`config.mk`:
```
export PLATFORM = asap7
export DESIGN_NAME = spike_rate_encoder
export DESIGN_NICKNAME = d
export VERILOG_FILES = /design/src/rtl/spike_rate_encoder.sv
export SDC_FILE = /design/constraint.sdc
export NUM_CORES = 1
export LEC_CHECK = 0
export ABC_AREA = 1
export ABC_CLOCK_PERIOD_IN_PS = 428
export BUFFER_PORTS_ARGS = -buffer_cell BUFx2_ASAP7_75t_R
export CORE_MARGIN = 1
export CORE_UTILIZATION = 60
export CORNER = BC
export DETAILED_ROUTE_END_ITERATION = 12
export GPL_TIMING_DRIVEN = 0
export PLACE_DENSITY = 0.89
export SETUP_SLACK_MARGIN = 5.0
export SLEW_MARGIN = 25
export SYNTH_ARGS = -nofsm -noshare
export SYNTH_HDL_FRONTEND = slang
export SYNTH_SLANG_ARGS = --single-unit
```
`constraint.sdc`:
```
# times in ps, capacitances in fF
create_clock -name clk -period 428 [get_ports clk]
set_input_delay 21.4 -clock clk [delete_from_list [all_inputs] [get_ports clk]]
set_output_delay 21.4 -clock clk [all_outputs]
set_load 0.5 [all_outputs]
```
`src/rtl/spike_rate_encoder.sv`:
```
// spike_rate_encoder: first-order sigma-delta rate coder, NUM_CH intensities to 1-bit spike trains
// ports: clk, rst_n (async, active-low); in_valid/in_ready/in_data load one vector per window;
// step_en advances one timestep in RUN; abort cancels the window; spike_out/spike_valid carry
// the registered per-step result; step_count, busy and done report window progress
module spike_rate_encoder #(
  parameter int NUM_CH  = 8,
  parameter int VAL_W   = 8,
  parameter int WIN_LEN = 16,
  parameter int WIN_W   = 8
) (
  input  logic                    clk,
  input  logic                    rst_n,
  input  logic                    in_valid,
  output logic                    in_ready,
  input  logic [NUM_CH*VAL_W-1:0] in_data,
  input  logic                    step_en,
  input  logic                    abort,
  output logic [NUM_CH-1:0]       spike_out,
  output logic                    spike_valid,
  output logic [WIN_W-1:0]        step_count,
  output logic                    busy,
  output logic                    done
);
  typedef enum logic [1:0] {IDLE, RUN, DONE} state_t;
  state_t state_q, state_d;
  logic [NUM_CH-1:0][VAL_W-1:0] val_q, acc_q, acc_d;
  logic [NUM_CH-1:0] carry;
  logic accept, step, last;
  assign in_ready = state_q == IDLE;
  assign busy = state_q == RUN;
  assign done = state_q == DONE;
  // the accumulator carry-out is the spike; the wrapped sum is the residue kept for the next step
  always_comb begin
    accept = in_valid && in_ready && !abort;
    step = busy && step_en && !abort;
    last = step && step_count == WIN_W'(WIN_LEN - 1);
    state_d = abort ? IDLE : accept ? RUN : last ? DONE : done ? IDLE : state_q;
    for (int c = 0; c < NUM_CH; c++)
      {carry[c], acc_d[c]} = {1'b0, acc_q[c]} + {1'b0, val_q[c]};
  end
  always_ff @(posedge clk or negedge rst_n) begin
    if (!rst_n) begin
      state_q <= IDLE;
      val_q <= '0;
      acc_q <= '0;
      spike_out <= '0;
      spike_valid <= 1'b0;
      step_count <= '0;
    end else begin
      state_q <= state_d;
      spike_out <= '0;
      spike_valid <= 1'b0;
      if (abort) begin
        acc_q <= '0;
        step_count <= '0;
      end else if (accept) begin
        val_q <= in_data;
        acc_q <= '0;
        step_count <= '0;
      end else if (step) begin
        acc_q <= acc_d;
        spike_out <= carry;
        spike_valid <= 1'b1;
        step_count <= step_count + WIN_W'(1);
      end
    end
  end
endmodule

```
`asap7_excerpts/config.mk`:
```
# Some lines of asap7/config.mk
# A value set with ?= is a default, which the design's own settings replace.
export DONT_USE_CELLS          = *x1p*_ASAP7* *xp*_ASAP7*
export DONT_USE_CELLS          += SDF* ICG*
export IO_PLACER_H             ?= M4
export IO_PLACER_V             ?= M5
export PLACE_DENSITY ?= 0.60
export MIN_ROUTING_LAYER       ?= M2
export MIN_CLK_ROUTING_LAYER   ?= M4
export MAX_ROUTING_LAYER       ?= M7
```
`asap7_excerpts/tech.lef`:
```
# Some lines of asap7/lef/asap7_tech_1x_201209.lef
LAYER M2
  TYPE ROUTING ;
  DIRECTION HORIZONTAL ;
  WIDTH 0.018 ;
  PITCH 0.045 0.036 ;
END M2
LAYER M3
  TYPE ROUTING ;
  DIRECTION VERTICAL ;
  PITCH 0.036 ;
  WIDTH 0.018 ;
END M3
LAYER M4
  TYPE ROUTING ;
  DIRECTION HORIZONTAL ;
  PITCH 0.048 ;
  WIDTH 0.024 ;
END M4
LAYER M5
  TYPE ROUTING ;
  DIRECTION VERTICAL ;
  PITCH 0.048 ;
  WIDTH 0.024 ;
END M5
LAYER M6
  TYPE ROUTING ;
  DIRECTION HORIZONTAL ;
  PITCH 0.064 ;
  WIDTH 0.032 ;
END M6
LAYER M7
  TYPE ROUTING ;
  DIRECTION VERTICAL ;
  PITCH 0.064 ;
  WIDTH 0.032 ;
  TYPE ROUTING ;
  DIRECTION VERTICAL ;
END M7
# Some lines of asap7/lef/asap7sc7p5t_28_R_1x_220121a.lef
SITE asap7sc7p5t
  CLASS CORE ;
  SIZE 0.054 BY 0.270 ;
END asap7sc7p5t
```
`asap7_excerpts/setRC.tcl`:
```
# Some lines of asap7/setRC.tcl
# Resistance in kohm and capacitance in fF, per um of wire. Final timing uses extracted values instead.
set_layer_rc -layer M2 -resistance 4.62311E-02 -capacitance 1.84542E-01
set_layer_rc -layer M3 -resistance 3.63251E-02 -capacitance 1.53955E-01
set_layer_rc -layer M4 -resistance 2.03083E-02 -capacitance 1.89434E-01
set_layer_rc -layer M5 -resistance 1.93005E-02 -capacitance 1.71593E-01
set_layer_rc -layer M6 -resistance 1.18619E-02 -capacitance 1.76146E-01
set_layer_rc -layer M7 -resistance 1.25311E-02 -capacitance 1.47030E-01
set_wire_rc -signal -resistance 3.23151E-02 -capacitance 1.73323E-01
set_wire_rc -clock -resistance 5.13971E-02 -capacitance 1.44549E-01
```
`asap7_excerpts/cells.lib`:
```
/* Excerpt of the cell library that the flow read, with its values unchanged. Cells: for some kinds
   of gate, the type with the most total area after synthesis (run 1). It also covers part of the
   worst setup path after layout (run 1). Delay tables are given for some arcs of that path. The
   other tables are samples, cut to their first index points. All files have the units and
   conditions of the first. Other cells, attributes and tables are omitted. */
/* asap7/lib/NLDM/asap7sc7p5t_INVBUF_RVT_FF_nldm_220122.lib.gz */
library (asap7sc7p5t_INVBUF_RVT_FF_nldm_211120) {
  delay_model : table_lookup;
  capacitive_load_unit (1,ff);
  leakage_power_unit : "1pW";
  time_unit : "1ps";
  voltage_unit : "1V";
  input_threshold_pct_fall : 50;
  input_threshold_pct_rise : 50;
  nom_temperature : 0;
  nom_voltage : 0.77;
  output_threshold_pct_fall : 50;
  output_threshold_pct_rise : 50;
  slew_lower_threshold_pct_fall : 10;
  slew_lower_threshold_pct_rise : 10;
  slew_upper_threshold_pct_fall : 90;
  slew_upper_threshold_pct_rise : 90;
  operating_conditions (PVT_0P77V_0C) {
    process : 1;
    temperature : 0;
    voltage : 0.77;
  }
  lu_table_template (delay_template_7x7_x1) {
    variable_1 : input_net_transition;
    variable_2 : total_output_net_capacitance;
  }
  cell (BUFx2_ASAP7_75t_R) {
    area : 0.0729;
    pin (Y) {
      direction : output;
      function : "A";
      max_capacitance : 92.16;
      timing () {
        related_pin : "A";
        timing_sense : positive_unate;
        timing_type : combinational;
        cell_rise (delay_template_7x7_x1) {
          index_1 ("5, 10, 20, 40, 80, 160, 320");
          index_2 ("1.44, 2.88, 5.76, 11.52, 23.04, 46.08, 92.16");
          values ( \
            "12.833, 15.1458, 19.2469, 27.0069, 42.2618, 72.6543, 133.354", \
            "14.375, 16.6819, 20.7855, 28.5441, 43.7948, 74.1835, 134.892", \
            "17.1077, 19.4002, 23.4934, 31.2509, 46.5124, 76.8973, 137.61", \
            "20.8177, 23.184, 27.2907, 35.1222, 50.3904, 80.7705, 141.482", \
            "25.6039, 28.1015, 32.3042, 40.0777, 55.4388, 85.8452, 146.558", \
            "31.6728, 34.398, 38.8072, 46.5747, 61.8341, 92.0182, 152.527", \
            "38.4882, 41.6179, 46.4592, 54.3858, 69.8277, 100.137, 160.306" \
          );
        }
      }
    }
    pin (A) {
      direction : input;
      capacitance : 0.577042;
    }
  }
}
/* asap7/lib/NLDM/asap7sc7p5t_OA_RVT_FF_nldm_211120.lib.gz */
library (asap7sc7p5t_OA_RVT_FF_nldm_211120) {
  cell (OAI21x1_ASAP7_75t_R) {
    area : 0.11664;
    leakage_power () {
      value : 91.5746;
    }
    pin (Y) {
      direction : output;
      function : "(!A1 * !A2) + (!B)";
      max_capacitance : 46.08;
    }
    pin (A1) {
      direction : input;
      capacitance : 1.23921;
    }
    pin (A2) {
      direction : input;
      capacitance : 1.07892;
    }
    pin (B) {
      direction : input;
      capacitance : 1.37889;
    }
  }
}
/* asap7/lib/NLDM/asap7sc7p5t_SIMPLE_RVT_FF_nldm_211120.lib.gz */
library (asap7sc7p5t_SIMPLE_RVT_FF_nldm_250407) {
  lu_table_template (delay_template_7x7) {
    variable_1 : input_net_transition;
    variable_2 : total_output_net_capacitance;
  }
  power_lut_template (power_template_7x7) {
    variable_1 : input_transition_time;
    variable_2 : total_output_net_capacitance;
  }
  cell (AND3x2_ASAP7_75t_R) {
    area : 0.10206;
    pin (Y) {
      direction : output;
      function : "(A * B * C)";
      max_capacitance : 92.16;
      timing () {
        related_pin : "C";
        timing_sense : positive_unate;
        timing_type : combinational;
        cell_rise (delay_template_7x7) {
          index_1 ("5, 10, 20, 40, 80, 160, 320");
          index_2 ("1.44, 2.88, 5.76, 11.52, 23.04, 46.08, 92.16");
          values ( \
            "20.8595, 23.7911, 28.6501, 37.0738, 52.7043, 83.2407, 144.086", \
            "21.5565, 24.4839, 29.3456, 37.7633, 53.3973, 83.9436, 144.774", \
            "22.8341, 25.763, 30.6164, 39.0352, 54.6688, 85.2211, 146.055", \
            "24.8464, 27.8319, 32.7705, 41.267, 56.9442, 87.4818, 148.321", \
            "27.9655, 31.0326, 36.036, 44.6269, 60.4475, 91.0697, 151.908", \
            "32.5601, 35.8158, 40.9738, 49.7267, 65.5362, 96.2103, 157.218", \
            "38.5549, 42.1204, 47.6565, 56.7682, 72.9357, 103.655, 164.643" \
          );
        }
      }
    }
    pin (A) {
      direction : input;
      capacitance : 0.654126;
    }
    pin (B) {
      direction : input;
      capacitance : 0.612335;
    }
    pin (C) {
      direction : input;
      capacitance : 0.645518;
    }
  }
  cell (NAND2x1_ASAP7_75t_R) {
    area : 0.08748;
    cell_leakage_power : 73.0228;
    leakage_power () {
      value : 73.0228;
    }
    pin (Y) {
      direction : output;
      function : "(!A) + (!B)";
      max_capacitance : 46.08;
      timing () {
        related_pin : "B";
        timing_sense : negative_unate;
        timing_type : combinational;
        cell_rise (delay_template_7x7) {
          index_1 ("5, 10, 20, 40, 80, 160, 320");
          index_2 ("0.72, 1.44, 2.88, 5.76, 11.52, 23.04, 46.08");
          values ( \
            "6.22961, 8.31209, 12.2772, 19.9626, 35.14, 65.3641, 125.764", \
            "7.80387, 9.91639, 13.8902, 21.6295, 36.8554, 67.1283, 127.512", \
            "10.0462, 12.84, 17.2648, 25.0184, 40.2995, 70.6058, 131.058", \
            "13.3297, 16.99, 22.7989, 31.8865, 47.2529, 77.6117, 138.115", \
            "18.2496, 23.0692, 30.6842, 42.7136, 61.0688, 91.7357, 152.261", \
            "25.8527, 32.0535, 42.1948, 58.0262, 82.2779, 119.461, 180.477", \
            "38.1517, 46.3585, 59.5284, 80.5217, 112.785, 161.697, 236.168" \
          );
        }
      }
      internal_power () {
        related_pin : "B";
        rise_power (power_template_7x7) {
          index_1 ("5, 10");
          index_2 ("0.72, 1.44");
          values ( \
            "0.258992, 0.283162", \
            "0.236216, 0.257186" \
          );
        }
      }
    }
    pin (A) {
      direction : input;
      capacitance : 1.07898;
    }
    pin (B) {
      direction : input;
      capacitance : 1.08055;
    }
  }
}
/* asap7/lib/NLDM/asap7sc7p5t_SEQ_RVT_FF_nldm_220123.lib */
library (asap7sc7p5t_SEQ_RVT_FF_nldm_220123) {
  power_lut_template (passive_power_template_7x1) {
    variable_1 : input_transition_time;
  }
  cell (DFFASRHQNx1_ASAP7_75t_R) {
    area : 0.37908;
    leakage_power () {
      value : 190.671;
    }
    pin (QN) {
      direction : output;
      function : "IQN";
      max_capacitance : 46.08;
    }
    pin (CLK) {
      direction : input;
      capacitance : 0.503152;
      internal_power () {
        when : "(!D * !RESETN * !SETN * !QN)";
        rise_power (passive_power_template_7x1) {
          index_1 ("5, 10, 20");
          values ( \
            "0.3345, 0.32966, 0.324972" \
          );
        }
      }
    }
    pin (D) {
      direction : input;
      capacitance : 0.623429;
    }
    pin (RESETN) {
      direction : input;
      capacitance : 0.802909;
    }
    pin (SETN) {
      direction : input;
      capacitance : 1.16446;
    }
    ff (IQN,IQNN) {
      clear : "!SETN";
      clocked_on : "CLK";
      next_state : "!D";
      preset : "!RESETN";
    }
  }
}
```
# Yosys cells after proc, flatten, opt, wreduce, memory -nomap -nowiden
# Cells that the tools add are included.
# word_totals
register_bits,147
inputBits,69
out_inout_bits,20
wordCells,59
# op_classes
n_addsub,9
eq_ne,3
muxes,16
n_bitwise,1
n_reduce_logical,10
# op_table
op,n
$mux W64,3
$add A8 B8 Y9,8
$mux W8,6
$add A8 B1 Y8 const B,1
$eq A8 B4 Y1 const B,1
$mux W2,4
$logic_and A1 B1 Y1,5
$reduce_bool A4 Y1,1
$mux W1,3
$reduce_bool A3 Y1,1
$eq A2 B1 Y1 const B,1
$eq A2 B2 Y1 const B,1
$logic_not A2 Y1,1
$reduce_and A2 Y1,1
$logic_not A1 Y1,1
$not A1 Y1,1

# Longest topological paths before layout
# Gate-level depths: netlist (run 1).
# depth
ltp_word,7
mapped_depth,8
ltp_nobuf,8

# Worst setup path before layout (run 1)
# Ideal clock, no wire load.
# synth_timing
path_type,register -> register
startpoint,register state_q[0]
endpoint,register val_q[10] in the netlist's numbering
setup_time_ps,14.7
arrival_time_ps,167.0
required_time_ps,413.3
path_slack_ps,246.4
stages_incl_launch_ff,7
n_path_buf,3
period_less_slack_ps,181.6
cell_sequence,DFFASRHQNx1 -> AND3x2 -> BUFx4f -> NAND2x2 -> BUFx6f -> BUFx4f -> OA21x2
# synth_between
elab_chain_len,4
# synth_rtl
item,line,text
start: declaration,25,"state_t state_q, state_d;"
start signal: assignment,50,state_q <= state_d;
$logic_not A2 Y1,29,assign in_ready = state_q == IDLE;
$logic_and A1 B1 Y1 (2 in series),34,accept = in_valid && in_ready && !abort;
$reduce_and A2 Y1 (no source line),n/a,
end signal: assignment,57,val_q <= in_data;
end: declaration,26,"logic [NUM_CH-1:0][VAL_W-1:0] val_q, acc_q, acc_d;"
# Every way passes these cells.
# A chain may end at the register's enable or synchronous reset.

# Worst setup path after layout (run 1)
# layout_timing
startpoint,register state_q[0]
endpoint,register val_q[5] in the netlist's numbering
# Same word-level chain as after synthesis.

# The excerpt's cells in the synthesized netlist (run 1)
# synth_cells_by_type
cell_type,n,area_um2
DFFASRHQNx1,147,55.725
NAND2x1,169,14.784
OAI21x1,99,11.547
BUFx2,15,1.094
AND3x2,1,0.102
types not in the excerpt (29),682,64.852
total,1113,148.104

# Worst setup path after layout (run 1), arc by arc
# Loads are pin plus wire capacitance. Wire resistance can move a delay away from a plain table lookup.
# layout_launch
path_type,register -> register
launch_clk_at_ps,64.8
# layout_path_arcs
cell_type,pins,edge_in_out,wire_delay_in_ps,in_slew_ps,load_fF,cell_delay_ps
DFFASRHQNx1,CLK to QN,rise to rise,0.0,12.9,7.54,62.5
AND3x2,C to Y,rise to rise,1.3,56.6,2.59,28.5
BUFx4f,A to Y,rise to rise,0.2,14.6,10.98,19.8
NAND2x2,B to Y,rise to fall,1.9,22.0,7.74,16.3
BUFx2,A to Y,fall to fall,0.3,23.8,13.04,32.0
NAND2x1,B to Y,fall to rise,4.5,40.6,0.78,13.7
OA21x2,B to Y,rise to rise,0.1,16.5,0.70,17.0
BUFx2,A to Y,rise to rise,0.1,7.2,1.15,13.0
# layout_capture
arrival_time_ps,276.1
required_time_ps,474.8
path_slack_ps,198.6

==> results of run 1 <==
## kinds of logic after synthesis
logic type / Yosys count
simple gates: 405
buf+inv: 172
fa+ha+maj: 18
other cells: 1
xor+xnor: 58
compound gates: 312
flops: 147
## power by group through the flow
stage	clock, mW	sequential [mW]	combinational (mW)
global placement	0	0.559	0.635
floorplan	0	0.548	0.576
CTS	0.519	0.550	0.713
global route	0.534	0.557	0.750
finish	0.518	0.552	0.724
detailed placement	0	0.558	0.646
## worst min path at each step
stage / from / endpoint / cells past startpoint
3_3_place_gp: in_data[2] / val_q[2] / 2
4_1_cts: in_data[19] / val_q[19] / 5
5_1_grt: in_data[38] / val_q[38] / 5
2_1_floorplan: rst_n / acc_q[0] / 0
6_report: in_data[38] / val_q[38] / 5
3_5_place_dp: rst_n / val_q[9] / 1
## cell usage in the layout, fill, tap and decap left out, drive strengths merged, types with 19 or more instances in the layout
master	n
DFFASRHQN	147
TIEHI	147
XNOR2	40
INV	144
NAND2	170
OAI22	19
AND2	43
AOI21	71
OA21	54
NOR2	102
AND3	26
AO21	51
OR4	24
OAI21	99
OR2	35
BUF	334
## worst register-to-register path, stage delays in order, from the launching register on
cell and delay (ps):
DFFASRHQNx1_ASAP7_75t_R 63, AND3x2_ASAP7_75t_R 30, BUFx4f_ASAP7_75t_R 20, NAND2x2_ASAP7_75t_R 18
BUFx2_ASAP7_75t_R 32, NAND2x1_ASAP7_75t_R 18, OA21x2_ASAP7_75t_R 17, BUFx2_ASAP7_75t_R 13
## final cells by class
class                   instances  area (µm²)
tie cells                     147        6.43
plain buffers                  37        3.66
well taps                     114        3.32
repair buffers                276        20.6
multi-input cells             793        82.6
flip-flops and latches        147        55.7
inverters                     135        6.07
fillers                      1063        56.9
clock inverters                11        1.52
clock buffers                  21        4.08
## sequential cells by signal, indices dropped and copies added (netlist names)
| signal | count |
|---|---|
| state_q | 2 |
| acc_q | 64 |
| val_q | 64 |
| spike_valid | 1 |
| step_count | 8 |
| spike_out | 8 |
## routing by layer
metal	global-route usage, %	up-vias	share of wire, %
M7	0	-	0
M6	0.470	0	0.36
M5	2.87	4	2.7
M4	3.31	93	13
M3	28.0	869	52
M2	28.0	6220	31
M1	-	4375	-
## what timing repair did
| item | 4_1_cts | 5_1_grt |
|---|---|---|
| gates resized for setup | 0 | 0 |
| endpoints found under the hold margin | 106 | 0 |
| hold buffers | 187 | 0 |
==> impl.org, run 1 <==
** Yosys
- Of the total synthesized cell area, the portion taken by AND, OR, NAND and NOR gates is 24.5%.
- Top-count cell post-synth :: NAND2x1_ASAP7_75t_R
- After synthesis, the most frequently instantiated cells are 169 x NAND2x1_ASAP7_75t_R, 147 x DFFASRHQNx1_ASAP7_75t_R, 128 x INVx1_ASAP7_75t_R.
- Synthesis produced a netlist whose cell count is 1113.
- Dominant register cell in the synthesized netlist :: DFFASRHQNx1_ASAP7_75t_R
- Summing the areas of all compound-gate instances in the mapped netlist gives 23.4% of the synthesized area.
- Counting flops with an async set or reset pin after synthesis yields a share of 100%.
- Portion of the post-synthesis area used by sequential elements :: 37.6%
- Post-synthesis area per instance :: 0.133 µm²
- Cell types occupying the most area after synthesis :: DFFASRHQNx1_ASAP7_75t_R 38%, NAND2x1_ASAP7_75t_R 10%, OAI21x1_ASAP7_75t_R 7.8%, NOR2x1_ASAP7_75t_R 6.0%, AOI21x1_ASAP7_75t_R 5.6%
- Netlist area before placement :: 148 µm²
- Number of storage elements in the synthesis netlist :: 147
- Counting distinct cell types in the post-synthesis netlist gives 34.
- Summing the areas of all fa, ha and maj instances in the mapped netlist gives 1.59% of the synthesized area.
- After synthesis, the largest family of logic cells by area is simple AND/OR/NAND/NOR gates.
- Area leader, netlist :: DFFASRHQNx1_ASAP7_75t_R
- Total of warnings raised by yosys :: 1
- After synthesis, the largest area contributor takes up 37.6% of total cell area.
- Xor-xnor portion of the synthesized cell area :: 6.28%

** Clock tree
- CTS built an H-tree with a depth of 4.
- Buffers inserted during post-CTS setup optimization :: 0
- Register clock-pin slew on the reported worst setup and hold paths :: 15 ps
- TritonCTS built the clock tree.
- Root Buffer Master :: BUFx4_ASAP7_75t_R
- Cts bufs inserted :: 17
- CTS saw 147 sinks.
- In this run the deepest clock path goes through 2 buffers.
- The clock reaches the later pin of the worst-skew pair after 68 ps.

** Cells and area
- Net total in the final layout :: 1623
- For this run, the number of standard cells in the final layout without fillers is 1681.
- Syn-to-layout area delta :: 24.3%
- The repair_antennas step left the layout with diodes totalling 0.
- Summed area of non-filler cells in the final layout :: 184 µm²
- Final core utilization :: 76.4%
- Fraction of layout instances using a drive strength above 1 :: 36.1%

** Route
- Vias :: 11561
- Routed Antenna Nets :: 0
- M3 routed wirelength :: 1.73 mm
- Remaining DRCs :: 0
- 1st-iter DRT viols :: 175
- After detailed routing, the average wire length per cell comes to 1.96 µm.
- The routed design has 3.29 mm of wire.
- Detailed routing placed a total of 443 µm of wire on M4.
- In the routed layout, each cell is associated on average with a via count of 6.88.
- TritonRoute pass-1 iters :: 3
- After detailed routing, the wire length on M2 is 1.02 mm.

** STA
- For the pin with the worst max-slew slack, the measured transition is 141 ps.
- Setup total negative slack on the finished layout was measured at 0 ps.
- The final count of hold timing violations came to 0.
- Between clock sinks in the finished design, the worst skew comes to 9.53 ps.
- Number of pins exceeding their max-slew limit in the final report :: 0
- The worst path needs 229 ps of the cycle, external delays included.
- Setup repair after global routing missed its margin :: no
- Of the available clock period, the critical path in the final layout requires 53.6%.
- The tightest hold path in the finished design has a slack of 1.67 ps.
- Worst Slack Setup Final :: 199 ps
- Setup violations remaining at the end of the flow were counted as 0.
- In this run the tightest slew margin relative to its limit is 55.9%.
- Fmax achieved :: 4360 MHz

** Global routing
- Overall fraction of global-route tracks in use :: 12.8%
- Via count of the first global-routing pass :: 10983
- Maximum number of pins on one net before global-route repair :: 58
- The first global-routing pass estimated 5.27 mm of wire.
- Residual overflow from global routing :: 0

** Power
- Across the VDD grid, the largest voltage drop is 4.52 mV.
- For this design the static power due to leakage is 102 nW.
- Power spread over the standard cell area amounts to 9750 nW/µm².
- Of the total power, the share spent switching nets is 39.1%.
- Internal power of the cells :: 1.09 mW
- Clock network fraction of design power :: 28.9%
- Combinational power share :: 40.3%
- Power spent charging and discharging nets :: 0.702 mW
- Power consumption :: 1.79 mW
- The share of total power dissipated in sequential elements is 30.8%.

** Setup path
- Slowest library cell on the worst path :: DFFASRHQNx1_ASAP7_75t_R
- Kind of critical path :: register to register
- Endpoint arrival time on the critical path :: 276 ps
- For the worst setup path, the data required time is 475 ps.
- Crit path capture type :: register
- Together, buffers and inverters on the worst path number 3.
- Critical R2R Launch :: state_q[0]
- Slack of the worst reg-to-reg path :: 199 ps
- Counting cells, the worst reg-to-reg path comes to 7.
- Following the worst setup path forward leads to its endpoint at val_q[5].
- In this run the critical register-to-register path is captured at val_q[5].
- For this run, the slowest stage of the critical path takes 63 ps.
- Peak fanout along the critical path :: 10
- Cells along the critical path :: AND3x2 > BUFx4f > NAND2x2 > BUFx2 > NAND2x1 > OA21x2 > BUFx2
- The critical path starts at state_q[0].
- Grouping stages by cell kind, the critical path spends the most delay in buffers and inverters.
- The critical path runs through a total of 7 cells.
- Category of the worst setup path launch point :: register
- In this design, the critical path's most frequently occurring cell is BUFx2_ASAP7_75t_R.

** Place
- Post-DP HPWL :: 2.20 mm
- During placement, the flow inserted port buffers numbering 87.
- Pre-CTS setup slack :: 224 ps
- Dpl cells :: 1462
- The placed instances occupy a cell area of 165 µm².
- Routability congestion estimate from global placement :: 0.579

** Floorplan
- Num rows :: 57
- Pin placement for this block handled 89 I/O pins.
- Total die area :: 314 µm²
- From bottom edge to top edge, the die measures 17.7 µm.
- Once the floorplan was initialized, standard cells occupied 61.5% of the core.
- Die X :: 17.7 µm
- After floorplanning, the core was sized to cover 241 µm².

** Flow run
- Max-cap violations in this run came to 0.

** Run status
- The run finished with clean final reports.

** Min path
- Class of the tightest hold or removal check :: primary input to register
No activity file was read; power rests on OpenSTA's default activity.
==> run 2, diff against run 1 <==
Settings changed: ABC_AREA 1 to 0, ABC_CLOCK_PERIOD_IN_PS 428 to 230, PLACE_DENSITY 0.89 to 0.9.
Clock period 428 ps to 230 ps, I/O delays scaled along.
==> impl.org, run 2 <==
** Run status
- Status: finished, final reports clean (unchanged).

** Place
- The worst setup timing slack at the placement stage is -1.84 ps (was 224 ps).
- The routability-driven placement congestion ratio was 0.575 (was 0.579).
- Instance area after placement :: 155 µm² (was 165 µm²)
- The estimated wirelength of the detail-placed design was 1.95 mm (was 2.20 mm).
- The number of buffers inserted by port buffering came to 88 (was 87).
- The number of placed instances with taps included is 1307 (was 1462).

** Floorplan
- The initial core utilization came to 61.5% (about the same).
- DIE HEIGHT :: 17.2 µm (was 17.7 µm)
- The row count is 55 (was 57).
- The die outline area is 295 µm² (was 314 µm²).
- The number of ports placed on the die boundary is 89 (unchanged).
- The area of the core is 225 µm² (was 241 µm²).
- Die X :: 17.2 µm (was 17.7 µm)

** Yosys
- Most used standard cells in the synthesized netlist: 147 x DFFASRHQNx1_ASAP7_75t_R, 114 x AO21x1_ASAP7_75t_R, 85 x NOR2x1_ASAP7_75t_R (was 169 x NAND2x1_ASAP7_75t_R, 147 x DFFASRHQNx1_ASAP7_75t_R, 128 x INVx1_ASAP7_75t_R).
- The cell with the most instances after synthesis is DFFASRHQNx1_ASAP7_75t_R (was NAND2x1_ASAP7_75t_R).
- Number of distinct standard cells referenced by the synthesized netlist :: 36 (was 34)
- The number of cells produced by synthesis is 961 (was 1113).
- The dominant synthesized flop cell was DFFASRHQNx1_ASAP7_75t_R (unchanged).
- Netlist area before placement :: 138 µm² (was 148 µm²)
- Portion of the post-synthesis area used by sequential elements :: 40.3% (was 37.6%)
- Synth async-reset ratio :: 100% (unchanged)
- Area leader, netlist :: DFFASRHQNx1_ASAP7_75t_R (unchanged)
- Cell types occupying the most area after synthesis: DFFASRHQNx1_ASAP7_75t_R 40%, AO21x1_ASAP7_75t_R 7.2%, NOR2x1_ASAP7_75t_R 5.4%, XNOR2x2_ASAP7_75t_R 5.1%, OAI21x1_ASAP7_75t_R 4.6% (was DFFASRHQNx1_ASAP7_75t_R 38%, NAND2x1_ASAP7_75t_R 10%, OAI21x1_ASAP7_75t_R 7.8%, NOR2x1_ASAP7_75t_R 6.0%, AOI21x1_ASAP7_75t_R 5.6%).
- The yosys synthesis warning count was 1 (unchanged).
- Post-synthesis area per instance :: 0.144 µm² (was 0.133 µm²)
- The number of flip-flops and latches in the synthesized netlist came to 147 (unchanged).
- Fraction of post-synthesis cell area in the top cell type by area :: 40.3% (was 37.6%)

** STA
- The share of the clock period used by the worst path came to 98.3% (was 53.6%).
- Worst Slack Setup Final :: 3.93 ps (was 199 ps)
- Final hold violation count :: 0 (unchanged)
- The maximum clock frequency is 4420 MHz (was 4360 MHz).
- Final worst path period need :: 226 ps (was 229 ps)
- The worst-margin pin slew is 144 ps (was 141 ps).
- Setup repair after global routing missed its margin :: yes (was no)
- Final hold slack :: 6.17 ps (was 1.67 ps)
- The max-slew violation total from the final report came to 0 (unchanged).
- The number of endpoints failing setup at the final stage came to 0 (unchanged).
- The worst-case headroom to the max-slew limit is 55.1% (was 55.9%).
- The clock skew is 4.50 ps (was 9.53 ps).

** Setup path
- The most frequent cell on the critical path is OR4x1_ASAP7_75t_R (was BUFx2_ASAP7_75t_R).
- Category of the worst setup path launch point :: register (unchanged)
- Highest cell delay on the worst timing path :: 53 ps (was 63 ps)
- The data arrival at the endpoint of the critical path is 282 ps (was 276 ps).
- Required arrival time at the worst endpoint :: 286 ps (was 475 ps)
- Peak fanout along the critical path :: 4 (was 10)
- Crit path capture type :: register (unchanged)
- The critical path's slowest cell was DFFASRHQNx1_ASAP7_75t_R (unchanged).
- The classification of the worst setup path was register to register (unchanged).
- Cells along the critical path: BUFx3 > OA22x2 > OR4x1 > OA211x2 > MAJx2 > AND4x1 > OR4x1 (was AND3x2 > BUFx4f > NAND2x2 > BUFx2 > NAND2x1 > OA21x2 > BUFx2).

** Power
- The internal power component was 2.51 mW (was 1.09 mW).
- Power spent charging and discharging nets :: 1.42 mW (was 0.702 mW)
- Peak VDD IR :: 8.41 mV (was 4.52 mV)
- The fraction of power consumed by combinational cells came to 45.7% (was 40.3%).
- Share of power burned in registers :: 29.5% (was 30.8%)
- Pwr/cell area :: 21400 nW/µm² (was 9750 nW/µm²)
- The leakage power came to 103 nW (was 102 nW).
- The part of the total power dissipated in the clock network came to 24.8% (was 28.9%).
- The proportion of total power due to net switching was 36.1% (was 39.1%).

** Route
- The number of DRC violations after detailed-routing iteration 0 was 293 (was 175).
- The number of vias after detailed routing came to 11909 (was 11561).
- Routed Antenna Nets :: 0 (unchanged)
- The average wire per cell in the routed design is 2.10 µm (was 1.96 µm).
- The remaining routing DRC violations came to 0 (unchanged).
- TritonRoute pass-1 iters :: 4 (was 3)
- Vias per inst :: 7.24 (was 6.88)
- The total wire length after detailed routing is 3.46 mm (was 3.29 mm).

** Clock tree
- Register clock-pin slew on the reported worst setup and hold paths :: 15 ps (about the same)
- The number of H-tree levels was 4 (unchanged).
- The CTS tree is done (unchanged).
- The buffer type at the clock tree root is BUFx4_ASAP7_75t_R (unchanged).
- The clock insertion delay at the later pin of the skew report is 64 ps (was 68 ps).
- Cts bufs inserted :: 17 (unchanged)
- The buffer depth of the longest clock path was 2 (unchanged).
- Sinks on the clock net :: 147 (unchanged)

** Global routing
- The maximum number of pins on one net before global-route repair is 61 (was 58).
- The total routing usage reported by global routing came to 13.3% (was 12.8%).
- The via count of the first global-routing pass is 10907 (was 10983).
- Global-route wire length before repair :: 5.20 mm (was 5.27 mm)
- The leftover overflow at the end of global routing was 0 (unchanged).

** Cells and area
- Ant diodes :: 0 (unchanged)
- Most frequent cells in the layout: 377 x BUFx2_ASAP7_75t_R, 147 x DFFASRHQNx1_ASAP7_75t_R, 147 x TIEHIx1_ASAP7_75t_R (was 289 x BUFx2_ASAP7_75t_R, 169 x NAND2x1_ASAP7_75t_R, 147 x DFFASRHQNx1_ASAP7_75t_R, 147 x TIEHIx1_ASAP7_75t_R, 128 x INVx1_ASAP7_75t_R).
- Leading cell type in the layout, fill and taps excluded :: BUFx2_ASAP7_75t_R (unchanged)
- Number of standard cells in the layout, taps in and fillers out :: 1646 (was 1681)
- Fraction of layout instances using a drive strength above 1 :: 49.0% (was 36.1%)
- The fraction of the core area covered by cells at the end of the flow was 81.8% (was 76.4%).
- The cell area after layout was 184 µm² (about the same).
- The area added between synthesis and finish is 33.0% (was 24.3%).
- The fill cell instance count of the final layout was 845 (was 1063).
- Registers with the most flip-flops :: acc_q x64, val_q x64 (unchanged)
- Net total in the final layout :: 1592 (was 1623)

** Flow run
- Maxcap violations :: 0 (unchanged)

** Min path
- Class of the tightest hold or removal check :: primary input to register (unchanged)
## run 2: cell types whose count changed in the layout (fill, tap and decap cells not counted), sizes merged, moves of 12 or more
cell,before,now
NAND2,170,13
BUF,334,481
INV,144,76
AO21,51,114
AOI21,71,9
OAI21,99,55
OR3,0,32
OA21,54,29
OA211,2,23
OA22,0,20
NOR2,102,85
AND4,1,14
AND3,26,38
XNOR2,40,52
## run 2: area by class of cell
| type | count | area [µm²] | area share [%] |
|---|---|---|---|
| Buffer | 61 | 5.55 | 3.02 |
| Clock buffer | 22 | 4.42 | 2.40 |
| Clock inverter | 10 | 0.831 | 0.452 |
| Inverter | 66 | 2.89 | 1.57 |
| Multi-Input combinational cell | 685 | 74.5 | 40.5 |
| Sequential cell | 147 | 55.7 | 30.3 |
| Tap cell | 110 | 3.21 | 1.75 |
| Tie cell | 147 | 6.43 | 3.50 |
| Timing Repair Buffer | 398 | 30.2 | 16.4 |
## run 2: worst paths after layout
kind	from	to	slack, ps	depth (start not counted)
worst max-delay path	val_q[11]	acc_q[15]	4	7
worst min-delay path	in_data[37]	val_q[37]	6	6
worst max register to register	val_q[11]	acc_q[15]	4	7
worst min register to register	acc_q[18]	acc_q[18]	48	1
max in group asynchronous	rst_n	step_count[6]	151	7
min in group asynchronous	rst_n	val_q[54]	9	6
## run 2: metrics by stage
step	power (mW)	TNS (ps)
finish	3.93	0
global route	4.02	0
CTS	3.77	0
detailed placement	2.64	-9.55
global placement	2.61	0
floorplan	2.47	0
## run 2: critical path, delay by kind of cell, from the launching register on
family / cells / cell delay (ps)
flip-flops: 1 / 53
buffers and inverters: 1 / 21
AO/OA/AOI/OAI: 2 / 51
AND/OR/NAND/NOR: 3 / 66
adder cells (fa/ha/maj): 1 / 27
## run 2: kinds of logic (layout without fill, tap and decap cells)
logic type / count (synthesis) / count (layout) / share of synthesized area (%)
other cells: 1 / 147 / 0.0317
buf+inv: 128 / 557 / 5.74
xor+xnor: 80 / 80 / 9.37
simple gates: 302 / 302 / 20.2
compound gates: 279 / 279 / 22.0
fa+ha+maj: 24 / 24 / 2.28
flops: 147 / 147 / 40.3
## run 2: per-layer routing
metal	up-vias	wire length, µm	track usage, %
M1	4293	-	-
M2	6407	985	27.5
M3	1077	1910	31.0
M4	132	448	3.07
M5	0	109	2.81
M6	0	0	0
M7	-	0	0
## run 2: what timing repair did
item                                    in CTS  in global routing
endpoints found under the hold margin      123                  0
endpoints found under the setup margin      40                111
setup buffers                                3                 40
pin swaps                                    0                 10
gates resized for setup                      4                 27
hold buffers                               265                  0
## run 2: power by group through the flow
stage               clock, mW  sequential [mW]  combinational [mW]
floorplan                   0             1.15                1.32
global placement            0             1.18                1.43
detailed placement          0             1.18                1.46
CTS                     0.967             1.17                1.64
global route            0.999             1.17                1.85
finish                  0.974             1.16                1.80
==> run 3, diff against run 2 <==
Settings changed: CORE_MARGIN 1 to default, CTS_BUF_LIST from default to BUFx4_ASAP7_75t_R.
==> impl.org, run 3 (same netlist as run 2, synthesis figures left out) <==
** Global routing
- Global-route wire length before repair :: 4.91 mm (was 5.20 mm)
- The total routing usage reported by global routing was 12.5% (was 13.3%).
- Maximum number of pins on one net before global-route repair :: 61 (unchanged)
- Via count of the first global-routing pass :: 10430 (was 10907)
- Residual overflow from global routing :: 0 (unchanged)

** Setup path
- The nature of the critical path endpoint is a register (unchanged).
- The largest driver fanout on the critical path is 10 (was 4).
- Required arrival time at the worst endpoint :: 283 ps (was 286 ps)
- Count of buffer and inverter cells on the critical path :: 4 (was 1)
- Cells along the critical path: BUFx3 > AND3x1 > AND2x2 > BUFx2 > BUFx2 > NOR2x1 > AO21x1 > BUFx2 (was BUFx3 > OA22x2 > OR4x1 > OA211x2 > MAJx2 > AND4x1 > OR4x1).
- Slowest library cell on the worst path :: DFFASRHQNx1_ASAP7_75t_R (unchanged)
- Highest cell delay on the worst timing path :: 49 ps (was 53 ps)
- Most used cell, CP :: BUFx2_ASAP7_75t_R (was OR4x1_ASAP7_75t_R)
- The classification of the worst setup path is register to register (unchanged).
- The data arrival at the endpoint of the critical path came to 282 ps (about the same).
- Kind of cell with the highest combined delay on the critical path :: buffers and inverters (was simple AND/OR/NAND/NOR gates)
- Category of the worst setup path launch point :: register (unchanged)

** Clock tree
- The clock insertion delay at the later pin of the skew report came to 60 ps (was 64 ps).
- Clk buf depth :: 2 (unchanged)
- Clock tree from TritonCTS :: done (unchanged)
- The number of H-tree levels is 4 (unchanged).
- The clock sink total is 147 (unchanged).
- The post-CTS clock slew at the launch and capture registers of the worst setup and hold paths was 19 ps (was 15 ps).
- The TritonCTS buffer count is 17 (unchanged).
- Root Buffer Master :: BUFx4_ASAP7_75t_R (unchanged)

** Place
- The number of buffers inserted by port buffering came to 88 (unchanged).
- Routability congestion estimate from global placement :: 0.575 (unchanged)
- The number of placed instances with taps included was 1307 (unchanged).
- Instance area after placement :: 155 µm² (unchanged)
- The estimated wirelength of the detail-placed design came to 1.95 mm (unchanged).

** Floorplan
- The area of the core came to 225 µm² (unchanged).
- DIE HEIGHT :: 17.2 µm (unchanged)
- Die X :: 17.2 µm (unchanged)
- The die outline area is 295 µm² (unchanged).
- The number of ports placed on the die boundary was 89 (unchanged).
- Num rows :: 55 (unchanged)
- Initial Util :: 61.5% (unchanged)

** Route
- 1st-iter DRT viols :: 274 (was 293)
- The average wire per cell in the routed design was 1.98 µm (was 2.10 µm).
- The post-route antenna net violation count came to 0 (unchanged).
- Vias per inst :: 7.09 (was 7.24)
- The count of TritonRoute iterations in the first routing pass is 4 (unchanged).
- Remaining DRCs :: 0 (unchanged)
- Vias :: 11431 (was 11909)
- WL final :: 3.19 mm (was 3.46 mm)

** Run status
- The final reports fail on hold timing.
- Status: finished, violations left (was finished, final reports clean).

** Cells and area
- Most frequent cells in the layout :: 348 x BUFx2_ASAP7_75t_R, 147 x DFFASRHQNx1_ASAP7_75t_R, 147 x TIEHIx1_ASAP7_75t_R (was 377 x BUFx2_ASAP7_75t_R, 147 x DFFASRHQNx1_ASAP7_75t_R, 147 x TIEHIx1_ASAP7_75t_R)
- Leading cell type in the layout, fill and taps excluded :: BUFx2_ASAP7_75t_R (unchanged)
- Summed area of non-filler cells in the final layout :: 179 µm² (was 184 µm²)
- The area added between synthesis and finish came to 29.4% (was 33.0%).
- The final antenna diode count came to 0 (unchanged).
- The number of nets at the end of the flow is 1559 (was 1592).
- Fraction of layout instances using a drive strength above 1 :: 47.9% (was 49.0%)
- The final cell count without fillers was 1613 (was 1646).
- Registers with the most flip-flops: acc_q x64, val_q x64 (unchanged).

** STA
- The smallest hold slack was -0.313 ps (was 6.17 ps).
- Setup repair after global routing missed its margin :: yes (unchanged)
- Transition time at the pin with the least slew margin :: 143 ps (was 144 ps)
- Number of pins exceeding their max-slew limit in the final report :: 0 (unchanged)
- Fmax achieved :: 4380 MHz (was 4420 MHz)
- Worst clock skew :: 6.99 ps (was 4.50 ps)
- The shortest period the worst path allows is 228 ps (was 226 ps).
- The final count of hold timing violations was 4 (was 0).
- Setup violators final :: 0 (unchanged)
- The share of the clock period used by the worst path was 99.2% (was 98.3%).
- Slew margin rel. :: 55.4% (was 55.1%)
- The final setup TNS came to 0 ps (unchanged).

** Power
- The leakage power is 98.7 nW (was 103 nW).
- Peak VDD IR :: 6.42 mV (was 8.41 mV)
- The power density over cell area is 19700 nW/µm² (was 21400 nW/µm²).

** Flow run
- Maxcap violations :: 0 (unchanged)

** Min path
- The class of the tightest hold or removal check is primary input to register (unchanged).
[run 3: area by class of cell]
type / count / area (µm²)
plain buffers: 61 / 5.35
flip-flops and latches: 147 / 55.7
repair buffers: 365 / 27.8
multi-input cells: 685 / 74.4
well taps: 110 / 3.21
clock inverters: 15 / 1.12
clock buffers: 17 / 1.74
tie cells: 147 / 6.43
inverters: 66 / 2.90
fillers: 950 / 45.8
[run 3: stage by stage]
step	power [mW]	hold WS, ps	utilization (%)	setup slack [ps]
3_3_place_gp	2.61	26.2	68.6	0.306
4_1_cts	3.36	0.0124	77.3	5.58
6_report	3.51	-0.313	79.6	1.76
3_5_place_dp	2.64	26.4	68.9	-1.84
5_1_grt	3.61	-2.28	79.6	-4.52
2_1_floorplan	2.47	-5.40	-	17.8
[run 3: repair_timing]
| action | CTS | global route |
|---|---|---|
| setup endpoints to repair | 44 | 87 |
| hold buffers | 209 | 17 |
| pin swaps | 1 | 8 |
| gates resized for setup | 7 | 12 |
| setup buffers | 7 | 42 |
| hold endpoints to repair | 107 | 19 |
[run 3: layer usage]
layer  vias up  GRT usage (%)  wire [µm]
M6           0              0          0
M2        6187           27.1        958
M3         916           28.1       1750
M5           0           2.67         80
M4         101           2.36        399
M1        4227              -          -
M7           -              0          0
[run 3: power breakdown]
| part | switching, mW | internal (mW) | total (mW) |
|---|---|---|---|
| Combinational | 0.764 | 1.01 | 1.78 |
| Clock | 0.382 | 0.209 | 0.590 |
| Sequential | 0.220 | 0.925 | 1.15 |
[run 3: worst min-delay path: stages]
cell                delay (ps)
BUFx2_ASAP7_75t_R           11
BUFx2_ASAP7_75t_R           12
BUFx2_ASAP7_75t_R           12
AO21x1_ASAP7_75t_R          13
BUFx2_ASAP7_75t_R           12
[run 3: path summary, 6_finish.rpt]
| path | startpoint | to | slack, ps | cells past startpoint |
|---|---|---|---|---|
| worst max register to register | state_q[1] | val_q[41] | 2 | 8 |
| worst min register to register | acc_q[18] | acc_q[18] | 46 | 1 |
| min in group asynchronous | rst_n | val_q[54] | 10 | 6 |
| worst min-delay path | in_data[55] | val_q[55] | -0.3 | 5 |
| worst max-delay path | state_q[1] | val_q[41] | 2 | 8 |
| max in group asynchronous | rst_n | acc_q[20] | 143 | 7 |
